<file path="src/rtl/fault_mem_cfg.sv">
// Word memory with one configurable injected fault (stuck-at, transition, coupling, NPSF); 2-cycle read latency, no backpressure.
// Define FAULT_MEM_HIT_CNT_EN to build the saturating fault activation counter on fault_hits.
module fault_mem_cfg #(
  parameter int DATA_WIDTH = 8,
  parameter int ADDR_WIDTH = 4
) (
  input  logic                          clk,
  input  logic                          rst,
  input  logic                          write_read,
  input  logic [ADDR_WIDTH-1:0]         address,
  input  logic [DATA_WIDTH-1:0]         wdata,
  output logic [DATA_WIDTH-1:0]         rdata,
  input  logic                          fault_load,
  input  logic [2:0]                    fault_type,
  input  logic [ADDR_WIDTH-1:0]         fault_addr,
  input  logic [$clog2(DATA_WIDTH)-1:0] fault_bit,
  output logic                          fault_armed,
  output logic [7:0]                    fault_hits
);

  localparam int DEPTH = 2 ** ADDR_WIDTH;
  localparam int BW    = $clog2(DATA_WIDTH);

  typedef logic [ADDR_WIDTH-1:0] addr_t;
  typedef logic [DATA_WIDTH-1:0] word_t;

  typedef enum logic [2:0] {
    FT_NONE  = 3'd0,
    FT_SA0   = 3'd1,
    FT_SA1   = 3'd2,
    FT_TUP   = 3'd3,
    FT_TDN   = 3'd4,
    FT_CPL   = 3'd5,
    FT_NPSF  = 3'd6,
    FT_NONE7 = 3'd7
  } fault_e;

  localparam addr_t ADDR_MAX = addr_t'(DEPTH - 1);

  word_t   mem [DEPTH];

  fault_e  cfg_type;
  addr_t   cfg_addr;
  logic [BW-1:0] cfg_bit;

  logic    req_vld;
  logic    req_wr;
  addr_t   req_addr;
  word_t   req_wdata;

  logic    rd_vld;
  word_t   rd_stage;

  logic    commit_en;
  logic    rd_en;
  logic    cpl_set;
  word_t   old_word;
  word_t   commit_word;
  word_t   rd_raw;
  word_t   rd_word;
  addr_t   nbr_lo;
  addr_t   nbr_hi;
  logic    has_lo;
  logic    has_hi;

  assign nbr_lo      = cfg_addr - 1'b1;
  assign nbr_hi      = cfg_addr + 1'b1;
  assign has_lo      = (cfg_addr != '0);
  assign has_hi      = (cfg_addr != ADDR_MAX);
  assign commit_en   = req_vld && req_wr;
  assign rd_en       = req_vld && !req_wr;
  assign fault_armed = (cfg_type != FT_NONE);

  // Commit path: the word (and possibly a coupled victim bit) written on the next edge.
  always_comb begin
    old_word    = mem[req_addr];
    commit_word = req_wdata;
    cpl_set     = 1'b0;
    case (cfg_type)
      FT_TUP: begin
        if (req_addr == cfg_addr && !old_word[cfg_bit] && req_wdata[cfg_bit])
          commit_word[cfg_bit] = 1'b0;
      end
      FT_TDN: begin
        if (req_addr == cfg_addr && old_word[cfg_bit] && !req_wdata[cfg_bit])
          commit_word[cfg_bit] = 1'b1;
      end
      FT_CPL: begin
        if (has_lo && req_addr == nbr_lo && !old_word[cfg_bit] && req_wdata[cfg_bit])
          cpl_set = 1'b1;
      end
      FT_NPSF: begin
        if (req_addr == cfg_addr && has_lo && has_hi &&
            mem[nbr_lo][cfg_bit] && mem[nbr_hi][cfg_bit])
          commit_word[cfg_bit] = 1'b0;
      end
      default: ;
    endcase
  end

  // Read path: a same-edge commit to the read address wins over the array, then stuck-at forcing.
  always_comb begin
    rd_raw  = commit_en ? commit_word : mem[req_addr];
    rd_word = rd_raw;
    if ((cfg_type == FT_SA0 || cfg_type == FT_SA1) && req_addr == cfg_addr)
      rd_word[cfg_bit] = (cfg_type == FT_SA1);
  end

  always_ff @(posedge clk) begin
    if (rst) begin
      req_vld   <= 1'b0;
      req_wr    <= 1'b0;
      req_addr  <= '0;
      req_wdata <= '0;
      rd_vld    <= 1'b0;
      rd_stage  <= '0;
      rdata     <= '0;
      cfg_type  <= FT_NONE;
      cfg_addr  <= '0;
      cfg_bit   <= '0;
    end else begin
      req_vld   <= 1'b1;
      req_wr    <= write_read;
      req_addr  <= address;
      req_wdata <= wdata;
      rd_vld    <= rd_en;
      if (rd_en)
        rd_stage <= rd_word;
      if (rd_vld)
        rdata <= rd_stage;
      if (fault_load) begin
        cfg_type <= fault_e'(fault_type);
        cfg_addr <= fault_addr;
        cfg_bit  <= (int'(fault_bit) >= DATA_WIDTH) ? '0 : fault_bit;
      end
    end
  end

  // Array contents survive reset; a commit pending on a reset edge is dropped.
  always_ff @(posedge clk) begin
    if (!rst && commit_en) begin
      mem[req_addr] <= commit_word;
      if (cpl_set)
        mem[cfg_addr][cfg_bit] <= 1'b1;
    end
  end

`ifdef FAULT_MEM_HIT_CNT_EN
  logic       hit_now;
  logic [7:0] hit_cnt;

  assign hit_now = (commit_en && ((commit_word != req_wdata) ||
                                  (cpl_set && !mem[cfg_addr][cfg_bit]))) ||
                   (rd_en && (rd_word != rd_raw));

  always_ff @(posedge clk) begin
    if (rst)
      hit_cnt <= '0;
    else if (hit_now && hit_cnt != 8'hFF)
      hit_cnt <= hit_cnt + 8'd1;
  end

  assign fault_hits = hit_cnt;
`else
  assign fault_hits = 8'd0;
`endif

endmodule

</file>
<file path="config.mk">
export PLATFORM = ihp-sg13g2
export DESIGN_NAME = fault_mem_cfg
export DESIGN_NICKNAME = d
export VERILOG_FILES = /design/src/rtl/fault_mem_cfg.sv
export SDC_FILE = /design/constraint.sdc
export NUM_CORES = 1
export LEC_CHECK = 0
export BUFFER_PORTS_ARGS = -buffer_cell sg13g2_buf_1
export CAP_MARGIN = 20
export CORE_ASPECT_RATIO = 0.6
export CORE_MARGIN = 20
export CORE_UTILIZATION = 59
export DETAILED_ROUTE_END_ITERATION = 10
export GPL_TIMING_DRIVEN = 0
export PLACE_DENSITY_LB_ADDON = 0.3
export SLEW_MARGIN = 25
export SYNTH_ARGS = -nofsm -noshare
export SYNTH_HDL_FRONTEND = slang
export SYNTH_SLANG_ARGS = --single-unit
</file>
<file path="constraint.sdc">
create_clock -name clk -period 2.57 [get_ports clk]
set_clock_uncertainty 0.2 [all_clocks]
set_input_delay 0.3855 -clock clk [delete_from_list [all_inputs] [get_ports clk]]
set_output_delay 0.3855 -clock clk [all_outputs]
set_load 0.05 [all_outputs]
</file>
=== Yosys cells after proc, flatten, opt, wreduce, memory -nomap -nowiden ===
Memories as Yosys holds them, arrays and structs flattened. A register that Yosys moved wholly into a read port is not among the register bits.
Cells that the tools add are included.

* Reductions and logical operators: 23
* Magnitude comparators: 2
* Eq/ne operators: 9
* Bitwise operators: 3
* Muxes and demuxes: 26
* $add $sub $neg: 2

{| class="wikitable"
|+ Operators with widths
! operator !! number
|-
| $mux W8 || 6
|-
| $pmux W8 S3 || 1
|-
| $logic_and A1 B1 Y1 || 16
|-
| $bmux W1 S3 || 4
|-
| $mux W1 || 12
|-
| $eq A3 B3 Y1 const B || 3
|-
| $and A8 B8 Y8 || 1
|-
| $bwmux W8 || 1
|-
| $eq A4 B4 Y1 || 2
|-
| $not A8 Y8 || 1
|-
| $or A8 B8 Y8 || 1
|-
| $eq A3 B2 Y1 const B || 2
|-
| $add A4 B1 Y4 const B || 1
|-
| $logic_not A1 Y1 || 4
|-
| $lt A3 B4 Y1 const B || 1
|-
| $mux W4 || 1
|-
| $ne A4 B4 Y1 const B || 1
|-
| $reduce_bool A4 Y1 || 1
|-
| $sub A4 B1 Y4 const B || 1
|-
| $demux W1 S3 || 1
|-
| $eq A3 B1 Y1 const B || 1
|-
| $ge A3 B1 Y1 const B || 1
|-
| $reduce_bool A3 Y1 || 1
|-
| $logic_or A1 B1 Y1 || 1
|}

* Register bits after elaboration: 41
* Output and inout port bits: 17
* Memories kept: 1
* Memory bits (writable): 128

{| class="wikitable"
|+ Memories
! name !! depth !! bits a word !! read ports !! clocked after Yosys merged registers in !! write ports !! line !! source
|-
| mem || 16 || 8 || 3 || 1 || 2 || 40 || <nowiki>word_t mem [DEPTH];</nowiki>
|}

=== Longest topological paths before layout ===
Gate-level depths: netlist of run 1.

* Depth in word-level cells: 11
* Mapped depth: 16
* Gate-level depth less buffers: 9

=== Least setup slack after synthesis of run 1 ===
Ideal clock, no wire load.

* Kind: reg2reg
* Start: register req_addr[1]
* End: memory mem[11][7] in the netlist's numbering
* Cell stages (with the launch flop): 14
* Path slack: 0.526 ns
* Setup time: 0.125 ns
* Period minus slack after synthesis: 2.044 ns
* Arrival: 1.719 ns
* Path buffers: 4
* Path through: dfrbpq_1 buf_16 mux2_1 mux4_1 a21o_1 a221oi_1 nand4_1 nor3_2 buf_8 a21oi_2 o21ai_1 buf_8 buf_8 a22oi_1

{| class="wikitable"
|+ RTL lines
! element !! line !! source
|-
| from (decl) || 48 || <nowiki>addr_t req_addr;</nowiki>
|-
| from (signal assigned) || 124 || <nowiki>req_addr <= address;</nowiki>
|-
| to (decl) || 40 ||
|}

==> key figures, run 1 <==
Outcome
  – Outcome: complete, but fails checks
  – Violated checks: fanout limit, setup timing

Timing
  – Slew Viols, Final: 0
  – Final setup margin: -0.4347 ns
  – Crit path time final: around 3.0 ns
  – Final hold violation count: 0
  – F_max: between 0.3 and 0.4 GHz
  – Total negative slack: -42.19 ns
  – Pins over their fanout limit: 1
  – Fin crit share: 116.9%
  – Hold_ws: 0.03469 ns
  – Rel. slew slack: around 67%
  – Final setup viols: about 130
  – Slew @ Worst Pin: 0.8322 ns
  – RSZ-0062 raised after global routing: yes

Floorplan
  – Die Area: between 60000 and 70000 um2
  – Die Span Y: around 210 um
  – Die width: 319.2 um
  – Core ar.: around 45000 um2
  – Row count: 43
  – I/O pin count: 43
  – Initial Util: 60.87%
  – Tapcell Cnt: 0

Worst setup path
  – CP Max Fanout: 8
  – Worst Path Arrival: slightly below 3 ns
  – Required time of the critical path: approximately 2.5 ns
  – Startpoint types: flop
  – WS Path Type: flop to flop
  – Setup crit end kind: flop

Pwr
  – Power per cell area: 289.2 nW/um2
  – Peak VDD IR: 0.003741 V
  – Leakage: 1023 nW

Synth
  – Yosys reg bits: 169
  – Syn_area_per_cell: 15.04 um2
  – Compound-gate portion of the synthesized area: between 10% and 20%
  – Most frequent cell after synthesis: nor2_1
  – Syn Std Cell Area: around 28000 um2
  – Yosys warns: 1
  – Largest family of logic cells by synthesized area: simple AND/OR/NAND/NOR gates
  – Xor/xnor share of the synthesized area: less than 1%
  – Simple-Gate Fraction of Synth Area: 25.26%
  – Synth area leaders: dfrbpq_1 30%, buf_8 7.1%, nor2_1 6.8%
  – Post-synth top area cell: dfrbpq_1
  – Predominant post-synthesis flop cell: dfrbpq_1
  – Top post-synthesis cells by count: 258 x nor2_1, 169 x dfrbpq_1, 166 x a22oi_1
  – Seq/Total Area, Yosys: between 30% and 40%
  – Syn Inst Count: 1835
  – Post-synthesis mux area share: 8.387%
  – Library cells used by synthesis: 41
  – Synth top area share: 30.01%

Route
  – DRC: 0
  – Via density: 8.108
  – Total wire length: 112600 um
  – Routed len/inst: slightly below 50 um
  – Number of DRC markers in iteration 0: 2984
  – Vias post-DR: between 15000 and 20000
  – DRT Pass-1 Iters: 7
  – Number of routed nets with antenna violations: 0

Worst hold path
  – Worst hold-check path type: input port to flop

Job
  – Max-cap violation count: 0

CTS
  – CTS clk-pin slew, worst paths: 0.02 ns
  – CTS root buf: buf_16
  – Hold buffer count at CTS: 0
  – CTS Buf Count: 49
  – Num Clock Sinks: between 150 and 200
  – H-tree levels: 5
  – Clock Tree Buf Depth: 3
  – Worst-Skew Late Latency: ~0.30 ns
  – CTS tree: built

Global routing
  – Initial antenna violation count: 0
  – First-pass GRT wire length: around 150000 um
  – Total gr overflow: 0
  – Largest net degree at the start of global routing: 17
  – Vias in the first global route: 17200
  – GRT Overall Usage: between 20% and 30%

Layout
  – # diodes: 0
  – Share of post-route cells with drive strength above 1: roughly 22%
  – Fillers: 1808
  – Nets@finish: 2311
  – Area Overhead vs Synth: 26.02%

Placement
  – Pre-CTS WS: -1.804 ns
  – Post-DP HPWL: 85180 um
  – GPL Wtd Cong: 0.8457
  – Input/output buffers: 32
[state kept, by name, indices dropped and copies added, names as in the netlist]
| name | flops |
|---|---|
| cfg_addr | 4 |
| cfg_bit | 3 |
| cfg_type | 3 |
| mem | 128 |
| rd_stage | 8 |
| rd_vld | 1 |
| rdata | 8 |
| req_addr | 4 |
| req_vld | 1 |
| req_wdata | 8 |
| req_wr | 1 |
[per-layer routing]
| layer | track usage, % | wire (um) | vias to the layer above |
|---|---|---|---|
| Metal2 | 39.52 | 35570 | 8013 |
| Metal5 | 7.486 | 14360 | - |
| Metal1 | - | - | 7385 |
| Metal3 | 34.89 | 46300 | 2399 |
| Metal4 | 5.300 | 16420 | 787 |
[cell families (layout without fill, tap and decap cells)]
kind of cell	after synthesis	count (layout)
AOI/OAI and AO/OA	454	454
xor gates and xnor gates	7	7
buffers and inverters	339	621
DFF	169	169
muxes	89	89
other	2	177
and+or+nand+nor	775	775
[cells in the final DEF, fill, tap and decap left out, types with 94 or more instances in the layout]
cell and instances:
nor2_2 94, nor2_1 256, buf_8 108, buf_16 109
buf_1 174, dfrbpq_1 167, a22oi_1 166, tiehi 169
nand4_1 137, a21oi_1 120
[layout make-up]
cell class / count / area (um2) / share of cell area [%]
clock buffers: 49 / 2223 / 6.393
tie cells: 177 / 1285 / 3.695
inverters: 72 / 406.4 / 1.169
flip-flops and latches: 169 / 8283 / 23.82
repair buffers: 226 / 3271 / 9.409
multi-input cells: 1325 / 14300 / 41.13
plain buffers: 265 / 4950 / 14.24
clock inverters: 9 / 48.99 / 0.1409
[stage by stage]
step	util (%)	cells	power, mW	instance area, um2
after floorplan	-	2010	5.135	28860
after global placement	64.18	2042	5.639	29090
after detailed placement	66.55	2190	5.781	30170
after CTS	76.54	2287	9.823	34700
after global routing	76.70	2292	10.15	34770
final	76.70	2292	10.05	34770
[path summary, 6_finish.rpt]
kind / from / endpoint / slack (ns) / cells after the start
setup reg to reg: cfg_addr[3] / mem[13][4] / -0.43 / 17
hold reg to reg: rd_stage[6] / rdata[6] / 0.10 / 2
hold / removal: address[3] / req_addr[3] / 0.03 / 2
setup / recovery: cfg_addr[3] / mem[13][4] / -0.43 / 17
[worst max-delay path, stage by stage, from the launching register on]
cell and delay, ns:
dfrbpq_1 0.18, buf_8 0.09, inv_2 0.10, buf_1 0.14
buf_1 0.33, nor3_1 0.12, o21ai_1 0.13, a21oi_1 0.14
o21ai_1 0.12, nand4_1 0.21, nor4_2 0.30, buf_4 0.22
buf_1 0.09, o21ai_1 0.11, buf_8 0.12, buf_16 0.08
buf_16 0.08, a22oi_1 0.09
[timing repair]
action,CTS,global route
gates resized for setup,276,11
endpoints found under the setup margin,136,131
pin swaps,49,11
setup buffers,41,5
[power by group]
part	internal (mW)	switching (mW)	total (mW)
logic	0.887	1.09	1.97
clock network	2.77	1.15	3.92
registers	3.89	0.268	4.16
total	7.55	2.50	10.1
Power figures use the tool's default switching activity.
==> run 2: changes to the inputs <==
--- a/config.mk
+++ b/config.mk
@@ -5,14 +5,16 @@
 export SDC_FILE = /design/constraint.sdc
 export NUM_CORES = 1
 export LEC_CHECK = 0
+export ABC_CLOCK_PERIOD_IN_PS = 2570
 export BUFFER_PORTS_ARGS = -buffer_cell sg13g2_buf_1
 export CAP_MARGIN = 20
 export CORE_ASPECT_RATIO = 0.6
 export CORE_MARGIN = 20
 export CORE_UTILIZATION = 59
+export CTS_BUF_LIST = sg13g2_buf_8
 export DETAILED_ROUTE_END_ITERATION = 10
 export GPL_TIMING_DRIVEN = 0
-export PLACE_DENSITY_LB_ADDON = 0.3
+export PLACE_DENSITY = 0.75
 export SLEW_MARGIN = 25
 export SYNTH_ARGS = -nofsm -noshare
 export SYNTH_HDL_FRONTEND = slang
==> run 2 against run 1 <==
Effect of this change:
- the flow finishes with violations (DRC, fanout limit, setup timing)
- power down 16%
- clock-buffer cell count did not move
- die area did not move
- clock power is 41% lower
- non-clock buffer count increased by 22
- final cell count up 0.96%
- sequential power barely moved
- design area shrank 0.56%
- fmax up 6.4%
- register-to-register slack better by 0.18 ns
- hold slack got worse by 0.0086 ns
- sequential share of layout area rose by 0.13 points
- critical endpoint is now mem[7][6]
- largest cell class unchanged
- largest power group unchanged
- highest routed layer unchanged
==> key figures, run 2 (synthesis results as in run 1) <==
Route
  – Via density: 7.836
  – Total wire length: 110900 um
  – Vias post-DR: between 15000 and 20000
  – Number of routed nets with antenna violations: 0
  – DRT Pass-1 Iters: 10
  – Number of DRC markers in iteration 0: 2664
  – Routed len/inst: 47.95 um
  – DRC: 2

Worst setup path
  – Setup crit end kind: flop
  – Worst setup startpoint: cfg_addr[1]
  – CP Max Fanout: 8
  – Crit-path cells: buf_8, buf_8, nor2b_1, buf_4, buf_8, nor2_2, buf_4, buf_4, a221oi_1, nor4_1, o21ai_1, nand4_1, nor4_2, buf_4, o21ai_1, buf_8, buf_16, buf_16, a22oi_1
  – Startpoint types: flop
  – Worst Path Arrival: 2.80 ns
  – Required time of the critical path: 2.54 ns
  – Max incr delay on CP: ~0.23 ns
  – WS Path Type: flop to flop
  – CP max-delay cell: nor4_2
  – R2R Path Start: cfg_addr[1]

Placement
  – Pre-CTS WS: -1.723 ns
  – Placed Cells: 2190
  – Input/output buffers: 32
  – GPL Wtd Cong: 0.8086
  – Area after DPL: 30170 um2
  – Post-DP HPWL: about 85000 um

Timing
  – Final setup viols: between 100 and 150
  – Final setup margin: -0.2549 ns
  – Total negative slack: -22.24 ns
  – Pins over their fanout limit: 1
  – Slew @ Worst Pin: 0.5451 ns
  – Slew Viols, Final: 0
  – Fin crit share: 109.9%
  – Crit path time final: 2.825 ns
  – Rel. slew slack: ~78%
  – RSZ-0062 raised after global routing: yes
  – F_max: 0.3540 GHz
  – Final hold violation count: 0

Layout
  – Commonest non-fill, non-tap cell in the layout: nor2_1
  – Share of post-route cells with drive strength above 1: 22.43%
  – Area Overhead vs Synth: 25.31%
  – Max FFs per register: 128
  – Most flop-heavy register: mem
  – Number of standard cells in the final layout excluding fillers: around 2300
  – Nets@finish: 2333
  – Most frequent cells in the layout: 255 x nor2_1, 170 x buf_1, 169 x tiehi
  – # diodes: 0
  – Design area: 34570 um2

Pwr
  – Power per cell area: 245.1 nW/um2
  – Combinational Power Share: about a quarter
  – Seq pwr share: 49.0%
  – Leakage: around 1000 nW
  – Switch Pwr: 2.257 mW
  – Internal power: 6.217 mW
  – Clk network pwr share: roughly 27%
  – Peak VDD IR: 0.008652 V
  – Sw Ratio: 26.63%

Worst hold path
  – Min-delay src: fault_addr[2]
  – Worst hold-check path type: input port to flop

Job
  – Max-cap violation count: 0

Floorplan
  – Die width: around 320 um
  – Initial Util: 60.87%
  – Core ar.: 45330 um2
  – Die Area: ~66000 um2
  – Die Span Y: 207.5 um
  – Tapcell Cnt: 0
  – I/O pin count: 43
  – Row count: 43

Global routing
  – First-pass GRT wire length: ~150000 um
  – Layer with the highest usage: Metal2
  – Metal4 Use GR: 3.805%
  – Vias in the first global route: between 15000 and 20000
  – GRT Overall Usage: 21.22%
  – Total gr overflow: 0
  – Largest net degree at the start of global routing: 17
  – Initial antenna violation count: 0
  – Metal2 Usage GRT: 38.03%
  – Metal3 Track Usage GR: 36.19%

CTS
  – Num Clock Sinks: 169
  – H-tree levels: 5
  – Clock Tree Buf Depth: 3
  – Worst-Skew Late Latency: about 0.33 ns
  – CTS Buf Count: 49
  – CTS clk-pin slew, worst paths: 0.03 ns
  – CTS root buf: buf_8
  – CTS tree: built

Outcome
  – Outcome: complete, but fails checks
  – Violated checks: DRC, fanout limit, setup timing
[run 2: changes by cell type in the layout (fill, tap and decap cells not counted), moves of 4 or more]
cell / before / now
buf_1: 174 / 170
buf_16: 109 / 69
buf_2: 87 / 66
buf_4: 62 / 76
buf_8: 108 / 167
dlygate4sd3_1: 0 / 14
[run 2: metrics by stage]
step           total power, mW  hold slack, ns  utilization [%]
3_5_place_dp             5.796         0.08626            66.55
6_report                 8.474         0.02610            76.27
2_1_floorplan            5.135         0.07256                -
3_3_place_gp             5.672         0.08852            64.18
4_1_cts                  8.237        0.003551            74.53
5_1_grt                  8.582        0.004979            76.27
[run 2: layout make-up]
| class | instances | area (um2) |
|---|---|---|
| inverters | 72 | 413.7 |
| flip-flops and latches | 169 | 8283 |
| clock inverters | 9 | 48.99 |
| clock buffers | 49 | 1156 |
| multi-input cells | 1325 | 14310 |
| tie cells | 177 | 1285 |
| plain buffers | 265 | 5039 |
| repair buffers | 248 | 4039 |
| fillers | 1929 | 10760 |
[run 2: timing repair]
| action | in CTS | in global routing |
|---|---|---|
| endpoints found under the setup margin | 136 | 130 |
| pin swaps | 46 | 58 |
| hold buffers | 14 | 0 |
| resized for setup | 267 | 90 |
| endpoints found under the hold margin | 14 | 0 |
| setup buffers | 39 | 19 |
[run 2: path summary, 6_finish.rpt]
kind,to,slack (ns),cells after the start
min reg2reg,rdata[7],0.10,2
max reg2reg,mem[7][6],-0.25,19
min,cfg_addr[2],0.03,3
max,mem[7][6],-0.25,19
[run 2: layer usage]
layer,routed length [um],vias up
Metal4,14800,604
Metal1,-,7444
Metal5,12430,-
Metal2,35050,7992
Metal3,48670,2092
[run 2: critical path, delay by kind of cell (launching register included)]
family	cells	cell delay [ns]
buffers and inverters	10	1.08
and+or+nand+nor	5	0.68
AOI/OAI and AO/OA	4	0.52
DFF	1	0.19
[run 2: power by group through the flow]
stage | clock, mW | sequential, mW | combinational (mW)
after floorplan | 0 | 4.00 | 1.13
after global placement | 0 | 4.15 | 1.52
after detailed placement | 0 | 4.16 | 1.64
after CTS | 2.28 | 4.13 | 1.83
after global routing | 2.41 | 4.14 | 2.04
final | 2.32 | 4.16 | 2.00
